## src/rtl/dvi_timing_pkg.sv

```systemverilog
// Shared 640x480@60 timing constants, capture FSM states and small helpers
// used by both the DVI transmit driver and the DDR capture path.
package dvi_timing_pkg;

   localparam int unsigned H_TOTAL      = 800;
   localparam int unsigned H_ACTIVE     = 640;
   localparam int unsigned H_SYNC_START = 656;
   localparam int unsigned H_SYNC_END   = 752;
   localparam int unsigned V_TOTAL      = 525;
   localparam int unsigned V_ACTIVE     = 480;
   localparam int unsigned V_SYNC_START = 490;
   localparam int unsigned V_SYNC_END   = 492;
   localparam int unsigned LOCK_FRAMES  = 2;

   typedef enum logic [1:0] {
      ST_SEARCH = 2'd0,
      ST_CHECK  = 2'd1,
      ST_LOCKED = 2'd2
   } dvi_state_e;

   // Rebuild RGB555 from the rising (r) and falling (f) halves of dvi_d[11:4]; f[7] is don't-care.
   function automatic logic [14:0] assemble_pix(input logic [7:0] r, input logic [7:0] f);
      return {r[4:0], f[1:0], r[7:5], f[6:2]};
   endfunction

   function automatic logic [15:0] sat_inc16(input logic [15:0] v);
      return (v == 16'hFFFF) ? v : (v + 16'd1);
   endfunction

endpackage

```

## src/rtl/dvi_ddr_capture_if.sv

```systemverilog
// DVI IDF input bus plus the reassembled pixel stream and lock status.
interface dvi_ddr_capture_if;

   logic [11:0] dvi_d;
   logic        dvi_de;
   logic        dvi_h;
   logic        dvi_v;
   logic [14:0] pix_data;
   logic        pix_valid;
   logic [9:0]  pix_x;
   logic [9:0]  pix_y;
   logic        frame_start;
   logic        locked;
   logic [15:0] err_count;

   modport master (
      output dvi_d, dvi_de, dvi_h, dvi_v,
      input  pix_data, pix_valid, pix_x, pix_y, frame_start, locked, err_count
   );

   modport slave (
      input  dvi_d, dvi_de, dvi_h, dvi_v,
      output pix_data, pix_valid, pix_x, pix_y, frame_start, locked, err_count
   );

endinterface

```

## src/rtl/dvi_ddr_iddr.sv

```systemverilog
// Two-edge sampler for the upper DVI data byte; both halves of a clock are
// re-timed onto the following rising edge so they leave the block aligned.
module dvi_ddr_iddr (
   input  logic       clk25_2_270deg,
   input  logic       reset_n,
   input  logic [7:0] d,
   output logic [7:0] r_byte,
   output logic [7:0] f_byte
);

   logic [7:0] r_q_r;
   logic [7:0] f_q_r;

   // Rising-edge half capture and re-timing of both halves
   always_ff @(posedge clk25_2_270deg or negedge reset_n) begin
      if (!reset_n) begin
         r_q_r  <= 8'h00;
         r_byte <= 8'h00;
         f_byte <= 8'h00;
      end else begin
         r_q_r  <= d;
         r_byte <= r_q_r;
         f_byte <= f_q_r;
      end
   end

   // Falling-edge half capture
   always_ff @(negedge clk25_2_270deg or negedge reset_n) begin
      if (!reset_n) begin
         f_q_r <= 8'h00;
      end else begin
         f_q_r <= d;
      end
   end

endmodule

```

## src/rtl/dvi_ddr_capture.sv

```systemverilog
// DVI DDR receive path: pixel reassembly, coordinate tracking and
// 640x480 timing lock supervision.
module dvi_ddr_capture
   import dvi_timing_pkg::*;
#(
   parameter int unsigned CFG_H_TOTAL     = H_TOTAL,
   parameter int unsigned CFG_H_ACTIVE    = H_ACTIVE,
   parameter int unsigned CFG_V_TOTAL     = V_TOTAL,
   parameter int unsigned CFG_V_ACTIVE    = V_ACTIVE,
   parameter int unsigned CFG_LOCK_FRAMES = LOCK_FRAMES
) (
   input  logic             clk25_2_270deg,
   input  logic             reset_n,
   dvi_ddr_capture_if.slave bus
);

   logic [7:0]  r_byte_s;
   logic [7:0]  f_byte_s;
   logic        de_q_r, hs_q_r, vs_q_r;
   logic        de_a_r, hs_a_r, vs_a_r;
   logic        de_p_r, hs_p_r, vs_p_r;
   logic        de_rise_s, de_fall_s, hs_fall_s, vs_fall_s;
   logic        per_bad_s, wid_bad_s, frame_bad_s;
   logic        first_pend_r;
   logic        line_bad_r;
   logic [15:0] period_r;
   logic [15:0] width_r;
   logic [15:0] hs_cnt_r;
   logic [15:0] de_lines_r;
   logic [15:0] good_cnt_r;
   dvi_state_e  state_r;

   dvi_ddr_iddr u_iddr (
      .clk25_2_270deg (clk25_2_270deg),
      .reset_n        (reset_n),
      .d              (bus.dvi_d[11:4]),
      .r_byte         (r_byte_s),
      .f_byte         (f_byte_s)
   );

   // Control sampling: *_a_r line up with the re-timed data bytes
   always_ff @(posedge clk25_2_270deg or negedge reset_n) begin
      if (!reset_n) begin
         {de_q_r, hs_q_r, vs_q_r} <= 3'b000;
         {de_a_r, hs_a_r, vs_a_r} <= 3'b000;
         {de_p_r, hs_p_r, vs_p_r} <= 3'b000;
      end else begin
         {de_q_r, hs_q_r, vs_q_r} <= {bus.dvi_de, bus.dvi_h, bus.dvi_v};
         {de_a_r, hs_a_r, vs_a_r} <= {de_q_r, hs_q_r, vs_q_r};
         {de_p_r, hs_p_r, vs_p_r} <= {de_a_r, hs_a_r, vs_a_r};
      end
   end

   // Edge events and line/frame judgement on the aligned stage
   always_comb begin
      de_rise_s   = de_a_r & ~de_p_r;
      de_fall_s   = ~de_a_r & de_p_r;
      hs_fall_s   = ~hs_a_r & hs_p_r;
      vs_fall_s   = ~vs_a_r & vs_p_r;
      // the first line of a frame has no predecessor to measure against
      per_bad_s   = de_rise_s & ~vs_fall_s & (de_lines_r != 16'd0) &
                    (period_r != 16'(CFG_H_TOTAL));
      wid_bad_s   = de_fall_s & (width_r != 16'(CFG_H_ACTIVE));
      frame_bad_s = line_bad_r | wid_bad_s |
                    (hs_cnt_r != 16'(CFG_V_TOTAL)) | (de_lines_r != 16'(CFG_V_ACTIVE));
   end

   // Pixel output stage and coordinate counters
   always_ff @(posedge clk25_2_270deg or negedge reset_n) begin
      if (!reset_n) begin
         bus.pix_data    <= 15'd0;
         bus.pix_valid   <= 1'b0;
         bus.pix_x       <= 10'd0;
         bus.pix_y       <= 10'd0;
         bus.frame_start <= 1'b0;
         first_pend_r    <= 1'b0;
      end else begin
         bus.pix_data    <= assemble_pix(r_byte_s, f_byte_s);
         bus.pix_valid   <= de_a_r;
         bus.frame_start <= de_rise_s & (vs_fall_s | first_pend_r);
         if (de_rise_s) begin
            bus.pix_x <= 10'd0;
         end else if (de_a_r && (bus.pix_x != 10'h3FF)) begin
            bus.pix_x <= bus.pix_x + 10'd1;
         end
         // a VSYNC in the same cycle as the DE rise already makes this row 0
         if (de_rise_s) begin
            first_pend_r <= 1'b0;
            if (vs_fall_s || first_pend_r) begin
               bus.pix_y <= 10'd0;
            end else if (bus.pix_y != 10'h3FF) begin
               bus.pix_y <= bus.pix_y + 10'd1;
            end
         end else if (vs_fall_s) begin
            first_pend_r <= 1'b1;
         end
      end
   end

   // Line period/width and per-frame HSYNC/DE-line measurement
   always_ff @(posedge clk25_2_270deg or negedge reset_n) begin
      if (!reset_n) begin
         period_r   <= 16'd0;
         width_r    <= 16'd0;
         hs_cnt_r   <= 16'd0;
         de_lines_r <= 16'd0;
         line_bad_r <= 1'b0;
      end else begin
         period_r <= de_rise_s ? 16'd1 : sat_inc16(period_r);
         if (de_rise_s) begin
            width_r <= 16'd1;
         end else if (de_a_r) begin
            width_r <= sat_inc16(width_r);
         end
         if (vs_fall_s) begin
            hs_cnt_r   <= {15'd0, hs_fall_s};
            de_lines_r <= {15'd0, de_rise_s};
            line_bad_r <= 1'b0;
         end else begin
            hs_cnt_r   <= hs_fall_s ? sat_inc16(hs_cnt_r) : hs_cnt_r;
            de_lines_r <= de_rise_s ? sat_inc16(de_lines_r) : de_lines_r;
            line_bad_r <= line_bad_r | per_bad_s | wid_bad_s;
         end
      end
   end

   // Lock supervision FSM; every VSYNC assertion closes one frame
   always_ff @(posedge clk25_2_270deg or negedge reset_n) begin
      if (!reset_n) begin
         state_r       <= ST_SEARCH;
         good_cnt_r    <= 16'd0;
         bus.locked    <= 1'b0;
         bus.err_count <= 16'd0;
      end else begin
         case (state_r)
            ST_SEARCH: begin
               if (vs_fall_s) begin
                  state_r    <= ST_CHECK;
                  good_cnt_r <= 16'd0;
               end
            end
            ST_CHECK: begin
               if (vs_fall_s) begin
                  if (frame_bad_s) begin
                     good_cnt_r    <= 16'd0;
                     bus.err_count <= sat_inc16(bus.err_count);
                  end else if ((good_cnt_r + 16'd1) >= 16'(CFG_LOCK_FRAMES)) begin
                     good_cnt_r <= 16'd0;
                     state_r    <= ST_LOCKED;
                     bus.locked <= 1'b1;
                  end else begin
                     good_cnt_r <= good_cnt_r + 16'd1;
                  end
               end
            end
            ST_LOCKED: begin
               if (vs_fall_s && frame_bad_s) begin
                  bus.err_count <= sat_inc16(bus.err_count);
                  bus.locked    <= 1'b0;
                  state_r       <= ST_SEARCH;
               end
            end
            default: begin
               state_r    <= ST_SEARCH;
               good_cnt_r <= 16'd0;
               bus.locked <= 1'b0;
            end
         endcase
      end
   end

endmodule

```

## src/flat_wrapper.sv

```systemverilog
// flat-port wrapper written by rule: the top's interface ports become plain ports
module dvi_ddr_capture_flat import dvi_timing_pkg::*;
#(
   parameter int unsigned CFG_H_TOTAL     = H_TOTAL,
   parameter int unsigned CFG_H_ACTIVE    = H_ACTIVE,
   parameter int unsigned CFG_V_TOTAL     = V_TOTAL,
   parameter int unsigned CFG_V_ACTIVE    = V_ACTIVE,
   parameter int unsigned CFG_LOCK_FRAMES = LOCK_FRAMES
)
  (clk25_2_270deg, reset_n, bus_dvi_d, bus_dvi_de, bus_dvi_h, bus_dvi_v, bus_pix_data, bus_pix_valid, bus_pix_x, bus_pix_y, bus_frame_start, bus_locked, bus_err_count);
  dvi_ddr_capture_if bus_i ();
  input  logic clk25_2_270deg;
  input  logic reset_n;
  input wire logic [$bits(bus_i.dvi_d)-1:0] bus_dvi_d;
  input wire logic [$bits(bus_i.dvi_de)-1:0] bus_dvi_de;
  input wire logic [$bits(bus_i.dvi_h)-1:0] bus_dvi_h;
  input wire logic [$bits(bus_i.dvi_v)-1:0] bus_dvi_v;
  output wire logic [$bits(bus_i.pix_data)-1:0] bus_pix_data;
  output wire logic [$bits(bus_i.pix_valid)-1:0] bus_pix_valid;
  output wire logic [$bits(bus_i.pix_x)-1:0] bus_pix_x;
  output wire logic [$bits(bus_i.pix_y)-1:0] bus_pix_y;
  output wire logic [$bits(bus_i.frame_start)-1:0] bus_frame_start;
  output wire logic [$bits(bus_i.locked)-1:0] bus_locked;
  output wire logic [$bits(bus_i.err_count)-1:0] bus_err_count;
  assign bus_i.dvi_d = bus_dvi_d;
  assign bus_i.dvi_de = bus_dvi_de;
  assign bus_i.dvi_h = bus_dvi_h;
  assign bus_i.dvi_v = bus_dvi_v;
  assign bus_pix_data = bus_i.pix_data;
  assign bus_pix_valid = bus_i.pix_valid;
  assign bus_pix_x = bus_i.pix_x;
  assign bus_pix_y = bus_i.pix_y;
  assign bus_frame_start = bus_i.frame_start;
  assign bus_locked = bus_i.locked;
  assign bus_err_count = bus_i.err_count;
  dvi_ddr_capture #(.CFG_H_TOTAL(CFG_H_TOTAL), .CFG_H_ACTIVE(CFG_H_ACTIVE), .CFG_V_TOTAL(CFG_V_TOTAL), .CFG_V_ACTIVE(CFG_V_ACTIVE), .CFG_LOCK_FRAMES(CFG_LOCK_FRAMES)) u_core (.clk25_2_270deg(clk25_2_270deg), .reset_n(reset_n), .bus(bus_i));
endmodule
```

## config.mk

```make
export PLATFORM = ihp-sg13g2
export DESIGN_NAME = dvi_ddr_capture_flat
export DESIGN_NICKNAME = d
export VERILOG_FILES = /design/src/rtl/dvi_timing_pkg.sv /design/src/rtl/dvi_ddr_capture_if.sv /design/src/rtl/dvi_ddr_iddr.sv /design/src/rtl/dvi_ddr_capture.sv /design/src/flat_wrapper.sv
export SDC_FILE = /design/constraint.sdc
export NUM_CORES = 1
export LEC_CHECK = 0
export ABC_CLOCK_PERIOD_IN_PS = 4500
export BUFFER_PORTS_ARGS = -buffer_cell sg13g2_buf_4
export CAP_MARGIN = 15
export CELL_PAD_IN_SITES_DETAIL_PLACEMENT = 0
export CELL_PAD_IN_SITES_GLOBAL_PLACEMENT = 1
export CORE_MARGIN = 20
export CORE_UTILIZATION = 51
export CTS_CLUSTER_SIZE = 4
export DETAILED_ROUTE_END_ITERATION = 6
export GPL_TIMING_DRIVEN = 0
export PLACE_DENSITY = 0.89
export SYNTH_ARGS = -nofsm -noshare
export SYNTH_HDL_FRONTEND = slang
export SYNTH_SLANG_ARGS = --single-unit
```

## constraint.sdc

```tcl
create_clock -name clk25_2_270deg -period 4.5 [get_ports clk25_2_270deg]
set_clock_uncertainty 0.15 [all_clocks]
set_input_delay 0.45 -clock clk25_2_270deg [delete_from_list [all_inputs] [get_ports clk25_2_270deg]]
set_output_delay 0.45 -clock clk25_2_270deg [all_outputs]
set_load 0.01 [all_outputs]
```

## ihp-sg13g2_excerpts/config.mk

```make
# From ihp-sg13g2/config.mk (excerpt)
# A value set with ?= is a default, which the design's own settings replace.
export DONT_USE_CELLS += \
sg13g2_lgcp_1 \
sg13g2_sighold \
sg13g2_slgcp_1 \
sg13g2_dfrbp_2
export CORE_MARGIN ?= 17.5
export PLACE_DENSITY ?= 0.65
export MIN_ROUTING_LAYER    ?= Metal2
export MAX_ROUTING_LAYER    ?= Metal5
```

## ihp-sg13g2_excerpts/tech.lef

```lef
# From ihp-sg13g2/lef/sg13g2_tech.lef (excerpt)
LAYER Metal2
  TYPE ROUTING ;
  DIRECTION VERTICAL ;
  PITCH 0.48 ;
  WIDTH 0.20 ;
END Metal2
LAYER Metal3
  TYPE ROUTING ;
  DIRECTION HORIZONTAL ;
  PITCH 0.42 ;
  WIDTH 0.20 ;
END Metal3
LAYER Metal4
  TYPE ROUTING ;
  DIRECTION VERTICAL ;
  PITCH 0.48 ;
  WIDTH 0.20 ;
END Metal4
LAYER Metal5
  TYPE ROUTING ;
  DIRECTION HORIZONTAL ;
  PITCH 0.42 ;
  WIDTH 0.20 ;
END Metal5
# From ihp-sg13g2/lef/sg13g2_stdcell.lef (excerpt)
SITE CoreSite
  CLASS CORE ;
  SIZE 0.48 BY 3.78 ;
END CoreSite
```

## ihp-sg13g2_excerpts/setRC.tcl

```tcl
# From ihp-sg13g2/setRC.tcl (excerpt)
# Resistance in kohm and capacitance in pF, per um of wire. Final timing uses extracted values instead.
set_layer_rc -layer Metal2 -resistance 2.53519E-03 -capacitance 1.69121E-04
set_layer_rc -layer Metal3 -resistance 1.54329E-03 -capacitance 1.82832E-04
set_layer_rc -layer Metal4 -resistance 6.31424E-04 -capacitance 1.66454E-04
set_layer_rc -layer Metal5 -resistance 6.84051E-04 -capacitance 8.57431E-05
set_wire_rc -signal -resistance 2.07259E-03 -capacitance 1.73072E-04
set_wire_rc -clock -resistance 2.48603E-03 -capacitance 1.44812E-04
```

## ihp-sg13g2_excerpts/cells.lib

```liberty
/* Parts of the Liberty data used for synthesis and timing (excerpt, values as in the source).
   Cells: for some kinds of gate, the type with the most instances after synthesis of the first run.
   The tables are samples, cut to their first index points. Everything else is left out. */
/* ihp-sg13g2/lib/sg13g2_stdcell_typ_1p20V_25C.lib */
library (sg13g2_stdcell_typ_1p20V_25C) {
  delay_model : table_lookup;
  capacitive_load_unit (1,pf);
  leakage_power_unit : "1pW";
  time_unit : "1ns";
  voltage_unit : "1V";
  nom_temperature : 25;
  nom_voltage : 1.2;
  operating_conditions (sg13g2_stdcell_typ_1p20V_25C) {
    process : 1;
    temperature : 25;
    voltage : 1.2;
  }
  power_lut_template (POWER_7x7ds1) {
    variable_1 : input_transition_time;
    variable_2 : total_output_net_capacitance;
  }
  power_lut_template (passive_POWER_7x1ds1) {
    variable_1 : input_transition_time;
  }
  cell (sg13g2_dfrbpq_1) {
    area : 48.9888;
    cell_leakage_power : 510.516;
    pin (Q) {
      direction : "output";
      function : "IQ";
      max_capacitance : 0.3;
    }
    pin (CLK) {
      direction : "input";
      capacitance : 0.00276968;
      internal_power () {
        rise_power (passive_POWER_7x1ds1) {
          index_1 ("0.0186, 0.0966");
          values ( \
            "0.0110468, 0.0106605" \
          );
        }
      }
    }
    pin (D) {
      direction : "input";
      capacitance : 0.00141962;
    }
    pin (RESET_B) {
      direction : "input";
      capacitance : 0.00508666;
    }
    ff (IQ,IQN) {
      clear : "RESET_B'";
      clocked_on : "CLK";
      next_state : "D";
    }
  }
  cell (sg13g2_nand3_1) {
    area : 9.072;
    cell_leakage_power : 87.1848;
    pin (Y) {
      direction : "output";
      function : "!(A*B*C)";
      max_capacitance : 0.3;
    }
    pin (A) {
      direction : "input";
      capacitance : 0.00287977;
    }
    pin (B) {
      direction : "input";
      capacitance : 0.00300949;
    }
    pin (C) {
      direction : "input";
      capacitance : 0.00297917;
    }
  }
  cell (sg13g2_nor2_1) {
    area : 7.2576;
    cell_leakage_power : 82.9235;
    pin (Y) {
      direction : "output";
      function : "!(A+B)";
      max_capacitance : 0.3;
      internal_power () {
        related_pin : "B";
        rise_power (POWER_7x7ds1) {
          index_1 ("0.0186, 0.0966, 0.174");
          index_2 ("0.001, 0.0234, 0.039");
          values ( \
            "0.00214703, 0.00254861, 0.00255102", \
            "0.00206685, 0.00230515, 0.00233929", \
            "0.00221496, 0.00228389, 0.00230219" \
          );
        }
      }
    }
    pin (A) {
      direction : "input";
      capacitance : 0.00304068;
    }
    pin (B) {
      direction : "input";
      capacitance : 0.00291906;
    }
  }
}
```

## Word-level counts from Yosys, hierarchy flattened

Index checks and enable logic that the tools add are counted.

- Bits of input ports: 17
- Flip-flop bits (word level): 176
- Bits in read-only memories: 0
- Bits in writable memories: 0
- Output and inout bits: 54
- Latch bits: 0
- Word-level logic and storage cells: 139
- Memories kept: 0

- Equal/unequal tests: 23
- $mul: 0
- Div/mod/pow operators: 0
- Multiplexer cells: 39
- Shifts and indexed selects: 0
- $add $sub $neg: 8
- Bitwise gates (word level): 22
- $lt $le $gt $ge: 1
- Reduce and logical (&&, ||, !) cells: 19

Operators by type and width:

| kind | count |
|---|---|
| two-way mux 16 bit | 19 |
| adder 16 x 1 -> 16 bit, second input constant | 6 |
| == test 16 bit, second input constant | 5 |
| inequality test 16 x 10 -> 1 bit, second input constant | 3 |
| one-hot mux 16 bit (3 select lines) | 1 |
| two-way mux 10 bit | 4 |
| one-hot mux 16 bit (2 select lines) | 1 |
| adder 10 x 1 -> 10 bit, second input constant | 2 |
| inequality test 10 bit, second input constant | 2 |
| inequality test 2 x 1 -> 1 bit, second input constant | 9 |
| >= comparator 16 x 2 -> 1 bit, second input constant | 1 |
| inequality test 16 x 9 -> 1 bit, second input constant | 1 |
| nonzero test 16 bit | 1 |
| nonzero test 2 bit | 6 |
| two-way mux 2 bit | 5 |
| AND reduction 5 bit | 2 |
| bitwise AND 1 bit | 9 |
| AND reduction 2 bit | 4 |
| two-way mux 1 bit | 7 |
| inverter 1 bit | 7 |
| bitwise OR 1 bit | 6 |
| one-hot mux 2 bit (3 select lines) | 1 |
| AND reduction 4 bit | 1 |
| one-hot mux 1 bit (3 select lines) | 1 |
| other kinds (7) | 8 |

## Logic depth before layout (Yosys ltp)

Gate-level depths: netlist of the first run.

- Depth in word-level cells: 9
- Mapped depth: 8
- Depth with buffers taken out: 6

## Hierarchy

A second synthesis of the first run with hierarchy kept.

- Cells, all modules: 660
- Area total of the unflattened synthesis: 12,860.2 um^2

Modules (own cells, without submodules):

| module | cells each | area each (um^2) | times used | sequential area each (um^2) |
|---|---|---|---|---|
| dvi_ddr_capture | 627 | 11,285.3 | 1 | 6,417.5 |
| dvi_ddr_iddr | 33 | 1,574.9 | 1 | 1,567.6 |

## Use of the excerpt's cells after synthesis of the first run

Cells by type:

| cell type | count | total area (um^2) |
|---|---|---|
| dfrbpq_1 | 161 | 7,887.2 |
| nor2_1 | 72 | 522.5 |
| nand3_1 | 56 | 508.0 |
| other types (26) | 400 | 4,007.6 |
| total | 689 | 12,925.4 |

==> results of run 1 <==
[final cells by class]
cell class	count	area, sq um
multi-input cells	457	4540
flip-flops and latches	161	7890
clock inverters	8	43.5
clock buffers	52	1530
fillers	1153	8670
repair buffers	122	1460
inverters	33	180
plain buffers	37	316
[sequential cells by signal, indices dropped and copies added, names as in the netlist, 2 cells and up]
register and flops:
u_core.u_iddr.f_q_r 7, u_core.u_iddr.r_byte 8, u_core.bus.pix_y 10, u_core.u_iddr.r_q_r 8
u_core.bus.pix_data 15, u_core.period_r 16, u_core.u_iddr.f_byte 7, u_core.state_r 2
u_core.hs_cnt_r 16, u_core.width_r 16, u_core.de_lines_r 16, u_core.bus.err_count 16
u_core.bus.pix_x 10
[layout by cell type (no fill, tap or decap), types with 30 or more instances in the layout]
cell type / count
xnor2_1: 30
nand2_1: 45
o21ai_1: 31
nand4_1: 34
nand3_1: 56
inv_1: 41
nor2_1: 72
buf_1: 75
buf_4: 66
dfrbpq_1: 161
buf_8: 35
[synthesized netlist by cell type, drive strengths merged]
cell / n / area, sq um
and2: 17 / 154
or4: 2 / 29.0
a22oi: 10 / 108
or3: 7 / 88.9
and4: 11 / 160
a21oi: 21 / 191
nor3: 23 / 223
mux2: 2 / 36.3
a221oi: 4 / 58.1
a21o: 8 / 102
nand3b: 2 / 25.4
nor4: 17 / 185
o21ai: 31 / 281
buf: 37 / 316
nor2: 72 / 523
nor2b: 15 / 136
nand2b: 19 / 172
nand4: 34 / 370
xnor2: 30 / 435
nand2: 45 / 327
inv: 34 / 185
and3: 11 / 140
or2: 1 / 9.07
nand3: 56 / 508
xor2: 19 / 276
dfrbpq: 161 / 7890
[critical path, cell delays in order]
cell and delay [ps]:
buf_4 80, buf_1 120, buf_1 250, buf_1 270
[worst max-delay path by stage]
stage / startpoint / endpoint / slack [ps] / depth (start not counted)
after floorplan: reset_n / u_core.u_iddr.f_q_r[0] / 1530 / 0
after global placement: reset_n / u_core.u_iddr.f_q_r[5] / 450 / 1
after detailed placement: reset_n / u_core.u_iddr.f_q_r[6] / 790 / 4
after CTS: reset_n / u_core.u_iddr.f_q_r[5] / 1170 / 4
after global routing: reset_n / u_core.u_iddr.f_q_r[6] / 1090 / 4
final: reset_n / u_core.u_iddr.f_q_r[5] / 1130 / 4
[per-stage QoR]
stage	cell area [sq um]	std cells	hold slack (ps)
after floorplan	12900	689	33.6
after global placement	13900	755	33.6
after detailed placement	14200	800	34.2
after CTS	15800	862	1.16
after global routing	16000	870	41.0
final	16000	870	40.1
[power by group through the flow]
stage / clock network (mW) / registers, mW / logic (mW)
6_report: 1.55 / 2.09 / 0.219
5_1_grt: 1.63 / 2.10 / 0.242
3_5_place_dp: 0.00753 / 2.11 / 0.214
4_1_cts: 1.56 / 2.09 / 0.218
3_3_place_gp: 0.00753 / 2.11 / 0.198
2_1_floorplan: 0.00753 / 2.10 / 0.0952
[logic make-up after synthesis]
group,synth area share
AND/OR/NAND/NOR,0.236
flip-flops,0.610
AO/OA/AOI/OAI,0.0572
buffers and inverters,0.0387
XOR/XNOR,0.0550
multiplexers,0.00281
[metal layers]
layer / track usage / up-vias
Metal5: 0 / -
Metal4: 0 / 0
Metal3: 0.115 / 84
Metal2: 0.208 / 2533
Metal1: - / 2863
[timing repair]
| action | 4_1_cts | 5_1_grt |
|---|---|---|
| hold buffers | 3 | 8 |
| hold endpoints to repair | 3 | 8 |
| gates resized for setup | 0 | 0 |
==> results.yml, run 1 <==
floorplanning:
  die-height_microns: 199
  ios: 71
  tap-cell-count: 0
  die_w_microns: 199
  core_sq_mm: 0.0246
  initial_core_util: 0.525
  die_area_sq_mm: 0.0397
  num_rows: 41
critical_path:
  timing.rr.end: "u_core.u_iddr.f_byte[0]"
  reg2reg_depth: 0
  crit_required_ps: 2310
  start_kind: "primary input"
  r2r_slack_ps: 1770
  end_kind: "async pin"
  path_max_fanout: 8
  cp.arrival_ps: 1170
  critical_path_class: "in2async"
  r2r_start: "u_core.u_iddr.f_q_r[0]"
placed_design:
  portBuffers: 66
  place_congestion: 0.516
  dp_hpwl_microns: 16100
  pre_cts_slack_ps: 793
drt:
  drc_errors: 0
  drt-initial-drc-count: 258
  vias: 5480
  firstDrtPassIters: 4
  metal4WireLength_microns: 382
  wl_metal2_microns: 13300
  top_layer: "Metal4"
  metal3WireLength_microns: 9260
  wirelength_microns: 22900
  final_antenna_net_count: 0
  wire_per_inst_microns: 26.3
  routed_via_density: 6.30
pwr:
  p_leak_nw: 662
  power_frac_clock: 0.401
  p_sw_frac: 0.168
  powerDensity_mw_per_mm2: 242
  pwr-share-seq: 0.542
  ir_worst_vdd_uv: 12700
  p_int_mw: 3.21
  switchingPower_mw: 0.651
  comb_power_share: 0.057
  total_power_mw: 3.86
timing:
  fin_tns_setup_ps: 0
  rsz0062_at_grt: "false"
  slew_headroom: 0.843
  drv_slew: 0
  finalHoldViolations: 0
  drv_fanout: 1
  finalWorstSetupSlack_ps: 1130
  worst_pin_slew_ps: 393
  finalSetupViolations: 0
finish:
  area_growth_pct: 23.4
  final_nets: 885
  diodes: 0
  fin_util: 0.648
  drive_gt1_frac: 0.146
clocking:
  cts_made_buffers: 49
  cts_tree: "done"
  cts_root_buffer: "buf_8"
  clockBufferDepth: 3
  clkSinkCount: 161
  insertion_delay_ps: 400
  postCtsSetupRepairBufs: 0
  path_clk_slew_ps: 30
  cts_max_level: 5
global_routing:
  grt_max_degree: 17
  grt_pass1_wl_microns: 36600
  grt_util_all_layers: 0.0779
  overflow: 0
  antenna_found_initial: 0
  grt_pass1_vias: 5653
synth:
  yosysWarnings: 1
  synth.cell_area_sq_mm: 0.0129
  synthCells: 689
  ys_ff_latch: 161
  ys_seq_area_frac: 0.610
  syn_area_per_cell_sq_um: 18.8
  syn-num-nets: 706
  synth_cell_types: 29
worst_hold_path:
  hold_end: "u_core.bus.pix_data[13]"
  hp-start: "u_core.u_iddr.r_byte[3]"
  hold_path_class: "reg2reg"
  holdPathStages: 0
status:
  violations: "fanout limit"
  status: "finished, violations left"
flow_run:
  max-cap-violations: 0
Note: power is estimated with default switching activity, not from simulation.
==> inputs of run 2 (changes only) <==
- ABC_AREA: unset -> 1
- ABC_CLOCK_PERIOD_IN_PS: 4500 -> 3310
- CORE_UTILIZATION: 51 -> 47
- PLACE_DENSITY: 0.89 -> 0.84
- clock period: 4.5 -> 3.31 ns (I/O delays scaled with it)
==> results.yml, run 2 <==
timing:
  finalSetupViolations: 0
  finalWorstSetupSlack_ps: 609
  drv_fanout: 1
  slew_headroom: 0.872
  worst_pin_slew_ps: 321
  rsz0062_at_grt: "false"
  drv_slew: 0
  finalHoldViolations: 0
flow_run:
  max-cap-violations: 0
worst_hold_path:
  hp-start: "u_core.u_iddr.r_byte[1]"
  holdPathStages: 0
  hold_end: "u_core.bus.pix_data[11]"
  hold_path_class: "reg2reg"
clocking:
  path_clk_slew_ps: 30
  postCtsSetupRepairBufs: 0
  cts_made_buffers: 49
  clockBufferDepth: 3
  cts_root_buffer: "buf_8"
  cts_tree: "done"
  insertion_delay_ps: 380
  ctsResizeCount: 0
  clkSinkCount: 161
  cts_max_level: 5
synth:
  synth_commonest_cells: "dfrbpq_1 (161), nand2_1 (148), inv_1 (86)"
  synth.cell_area_sq_mm: 0.0130
  yosys.area.top_type_share: 0.606
  synth_cell_types: 26
  syn_area_per_cell_sq_um: 16.7
  ys_ff_latch: 161
  syn-num-nets: 797
  synth_area_leaders: "dfrbpq_1 (61%), nand2_1 (8.3%), nor2_1 (4.6%)"
  yosysTopAreaCell: "dfrbpq_1"
  ys_seq_area_frac: 0.606
  synth.most_common_cell: "dfrbpq_1"
  synth_top_flop_cell: "dfrbpq_1"
  synthCells: 780
  yosysWarnings: 1
critical_path:
  critical_path_class: "in2async"
  critPathTopFamily: "buffers and inverters"
  start_kind: "primary input"
  end_kind: "async pin"
  crit_slowest_cell: "buf_1"
  reg2reg_depth: 16
  cp.arrival_ps: 1100
  crit_required_ps: 1710
  path_max_fanout: 8
  r2r_slack_ps: 1090
  crit_buf_inv: 5
  cpPeakStageDelay_ps: 230
  path_cells: "buf_4, buf_1, buf_1, buf_1, buf_1"
  r2r_start: "u_core.bus.err_count[1]"
  crit_top_cell: "buf_1"
  timing.rr.end: "u_core.bus.err_count[7]"
drt:
  wirelength_microns: 22900
  wire_per_inst_microns: 23.7
  firstDrtPassIters: 5
  vias: 5717
  final_antenna_net_count: 0
  drt-initial-drc-count: 212
  routed_via_density: 5.91
  drc_errors: 0
floorplanning:
  tap-cell-count: 0
  num_rows: 43
  core_sq_mm: 0.0270
  die_area_sq_mm: 0.0426
  die_w_microns: 206
  ios: 71
  die-height_microns: 206
  initial_core_util: 0.482
finish:
  diodes: 0
  layout.cells.most_common: "dfrbpq_1"
  mostFrequentLayoutCells: "dfrbpq_1 (161), nand2_1 (148), inv_1 (93)"
  final_nets: 982
  area_growth_pct: 23.6
  drive_gt1_frac: 0.154
global_routing:
  antenna_found_initial: 0
  overflow: 0
  grt_pass1_wl_microns: 37400
  grt_util_all_layers: 0.0744
  grt_pass1_vias: 5900
  grt_max_degree: 17
pwr:
  powerDensity_mw_per_mm2: 327
  total_power_mw: 5.26
  ir_worst_vdd_uv: 3440
  p_leak_nw: 791
placed_design:
  portBuffers: 66
  place_congestion: 0.482
  dp_hpwl_microns: 17100
  pre_cts_slack_ps: 204
status:
  status: "finished, violations left"
  violations: "fanout limit"
## run 2: layer usage
layer / GRT usage / vias to the layer above / routed length, microns
Metal1: - / 3053 / -
Metal2: 0.194 / 2571 / 13000
Metal3: 0.113 / 93 / 9480
Metal4: 0 / 0 / 464
Metal5: 0 / - / 0
## run 2: stage by stage
stage | instance area (sq um) | util | TNS [ps] | instances | hold WS [ps]
2_1_floorplan | 13000 | - | 0 | 780 | 33.6
3_3_place_gp | 14000 | 0.518 | -191 | 846 | 33.7
3_5_place_dp | 14300 | 0.531 | 0 | 897 | 34.2
4_1_cts | 16100 | 0.596 | 0 | 967 | 37.3
5_1_grt | 16100 | 0.596 | 0 | 967 | 37.6
6_report | 16100 | 0.596 | 0 | 967 | 37.3
## run 2: worst reg2reg max path, stage delays in order, from the launching register on
cell	delay, ps
dfrbpq_1	240
nand3_1	160
nor2b_2	100
nand2_2	80
nor2b_2	90
nand2_2	80
nor3_2	120
nand3_1	160
nor2b_2	110
nand3_1	150
nor2b_2	90
nand2_2	100
nand2_2	90
buf_8	100
buf_1	150
nand2_1	80
nand2_1	40
## run 2: report_power, final
| group | switching, mW | internal, mW |
|---|---|---|
| clock network | 0.644 | 1.45 |
| registers | 0.0584 | 2.76 |
| logic | 0.190 | 0.157 |
| total | 0.892 | 4.37 |
## run 2: worst max-delay path by stage
stage / startpoint / endpoint / cells past startpoint
3_3_place_gp: reset_n / u_core.u_iddr.f_q_r[5] / 1
2_1_floorplan: reset_n / u_core.u_iddr.f_q_r[0] / 0
3_5_place_dp: reset_n / u_core.u_iddr.f_q_r[6] / 5
6_report: reset_n / u_core.u_iddr.f_q_r[1] / 5
5_1_grt: reset_n / u_core.u_iddr.f_q_r[1] / 5
4_1_cts: reset_n / u_core.u_iddr.f_q_r[1] / 5
## run 2: layout make-up
cell class | count | area (sq um)
fill | 1389 | 10900
sequential | 161 | 7890
multi-input combinational | 510 | 4440
clock buffer | 52 | 1530
timing repair buffer | 128 | 1510
inverter | 87 | 477
buffer | 21 | 210
clock inverter | 8 | 43.5
## run 2: kinds of logic after synthesis
kind of cell	share of synthesized area
XOR/XNOR	0.0156
AO/OA/AOI/OAI	0.0559
AND/OR/NAND/NOR	0.269
flip-flops	0.606
buffers and inverters	0.0532
## run 2: what timing repair did
item                                    4_1_cts  5_1_grt
endpoints found under the setup margin        0        0
hold endpoints to repair                     11        0
hold buffers                                 11        0
==> inputs of run 3 (changes only) <==
- ABC_CLOCK_PERIOD_IN_PS: 3310 -> 2400
- CORE_UTILIZATION: 47 -> 42
- PLACE_DENSITY: 0.84 -> 0.79
- clock period: 3.31 -> 2.4 ns (I/O delays scaled with it)
==> results.yml, run 3 (synthesis gave the netlist of run 2 again) <==
placed_design:
  place_area_sq_mm: 0.0143
  place_congestion: 0.504
  place_inst: 895
  dp_hpwl_microns: 16100
  portBuffers: 66
worst_hold_path:
  hold_path_class: "reg2reg"
finish:
  mostFrequentLayoutCells: "dfrbpq_1 (161), nand2_1 (148), inv_1 (93)"
  final_nets: 984
  layout.cells.most_common: "dfrbpq_1"
  diodes: 0
  multi_input_area_sq_mm: 0.00444
  fill_cells: 1620
  finalInstanceArea_sq_mm: 0.0161
  final_cells: 969
  ff_latch_area_sq_mm: 0.00789
  area_growth_pct: 23.7
  drive_gt1_frac: 0.156
critical_path:
  start_kind: "primary input"
  crit_required_ps: 1260
  path_max_fanout: 8
  critPathTopFamily: "buffers and inverters"
  critical_path_class: "in2async"
  path_cells: "buf_4, buf_1, buf_1, buf_1, buf_1"
  cp.arrival_ps: 1030
  end_kind: "async pin"
  crit_buf_inv: 5
  crit_slowest_cell: "buf_1"
  cpPeakStageDelay_ps: 220
  crit_top_cell: "buf_1"
global_routing:
  top_usage_layer: "Metal2"
  grt_pass1_vias: 5785
  grt_max_degree: 17
  grt_pass1_wl_microns: 36100
  grt_util_all_layers: 0.0651
  gr-usage-metal3: 0.105
  grt.metal4_usage: 0
  metal2_usage: 0.161
  overflow: 0
  antenna_found_initial: 0
drt:
  drt-initial-drc-count: 225
  wirelength_microns: 22100
  firstDrtPassIters: 4
  wire_per_inst_microns: 22.8
  final_antenna_net_count: 0
  drc_errors: 0
  vias: 5513
  routed_via_density: 5.69
floorplanning:
  die-height_microns: 216
  die_area_sq_mm: 0.0467
  ios: 71
  core_sq_mm: 0.0299
  tap-cell-count: 0
  initial_core_util: 0.436
  num_rows: 45
  die_w_microns: 216
clocking:
  path_clk_slew_ps: 30
  cts_made_buffers: 49
  clockBufferDepth: 3
  cts_root_buffer: "buf_8"
  cts_max_level: 5
  cts_tree: "done"
  clkSinkCount: 161
  insertion_delay_ps: 390
timing:
  drv_fanout: 1
  worst_pin_slew_ps: 314
  slew_headroom: 0.875
  fin_crit_sh: 0.906
  finalHoldViolations: 0
  min_period_ps: 2180
  max_freq_mhz: 462
  drv_slew: 0
  rsz0062_at_grt: "false"
  finalSetupViolations: 0
status:
  violations: "fanout limit"
  status: "finished, violations left"
pwr:
  comb_power_share: 0.065
  pwr-share-seq: 0.536
  p_int_mw: 6.03
  p_sw_frac: 0.169
  total_power_mw: 7.26
  power_frac_clock: 0.399
  ir_worst_vdd_uv: 10800
  switchingPower_mw: 1.23
  powerDensity_mw_per_mm2: 450
  p_leak_nw: 975
flow_run:
  max-cap-violations: 0
run 3: cell count changes in the layout (fill, tap and decap cells not counted), sizes merged:
cell / delta
buf: +2
run 3: repair_timing:
action | 4_1_cts | 5_1_grt
endpoints found under the hold margin | 11 | 0
setup buffers | 0 | 4
hold buffers | 11 | 0
gates resized for setup | 0 | 1
endpoints found under the setup margin | 0 | 16
run 3: cell type report:
type / instances / share of cell area
Clock buffer: 52 / 0.0947
Inverter: 87 / 0.0296
Clock inverter: 8 / 0.00270
Multi-Input combinational cell: 510 / 0.275
Buffer: 21 / 0.0131
Sequential cell: 161 / 0.490
Timing Repair Buffer: 130 / 0.0947
run 3: per-stage QoR:
step,TNS [ps],hold slack [ps],setup slack [ps],util
floorplan,0,33.6,624,-
detailed placement,-1050,34.2,-212,0.480
finish,0,38.0,224,0.539
CTS,0,40.3,188,0.538
global placement,-2880,33.6,-448,0.468
global route,0,28.7,8.80,0.539
run 3: routing by layer:
metal,wire [microns],part of all wire,up-vias
Metal1,-,-,3051
Metal2,12100,0.55,2438
Metal4,82,0.0037,0
Metal5,0,0,-
Metal3,9930,0.45,24
run 3: path summary, 6_finish.rpt:
check / cells past startpoint / startpoint / endpoint / slack (ps)
max in group clk25_2_270deg: 17 / u_core.width_r[0] / u_core.width_r[4] / 240
min reg2reg: 0 / u_core.u_iddr.f_byte[1] / u_core.bus.pix_data[9] / 40
max: 5 / reset_n / u_core.u_iddr.f_q_r[1] / 220
max reg2reg: 17 / u_core.width_r[0] / u_core.width_r[4] / 240
min: 0 / u_core.u_iddr.f_byte[1] / u_core.bus.pix_data[9] / 40
min in group asynchronous: 2 / reset_n / u_core.de_lines_r[5] / 80
run 3: worst reg2reg max path: cells and delay by family (launching register included):
family	cells	stage delay, ps
DFF	1	210
and+or+nand+nor	14	1300
buffers and inverters	3	380
run 3: power groups by stage:
| stage | clock [mW] | sequential, mW | combinational [mW] |
|---|---|---|---|
| after floorplan | 0.0141 | 3.92 | 0.228 |
| after global placement | 0.0141 | 3.92 | 0.436 |
| after detailed placement | 0.0141 | 3.92 | 0.461 |
| after CTS | 2.95 | 3.89 | 0.475 |
| after global routing | 3.08 | 3.91 | 0.521 |
| final | 2.90 | 3.89 | 0.468 |
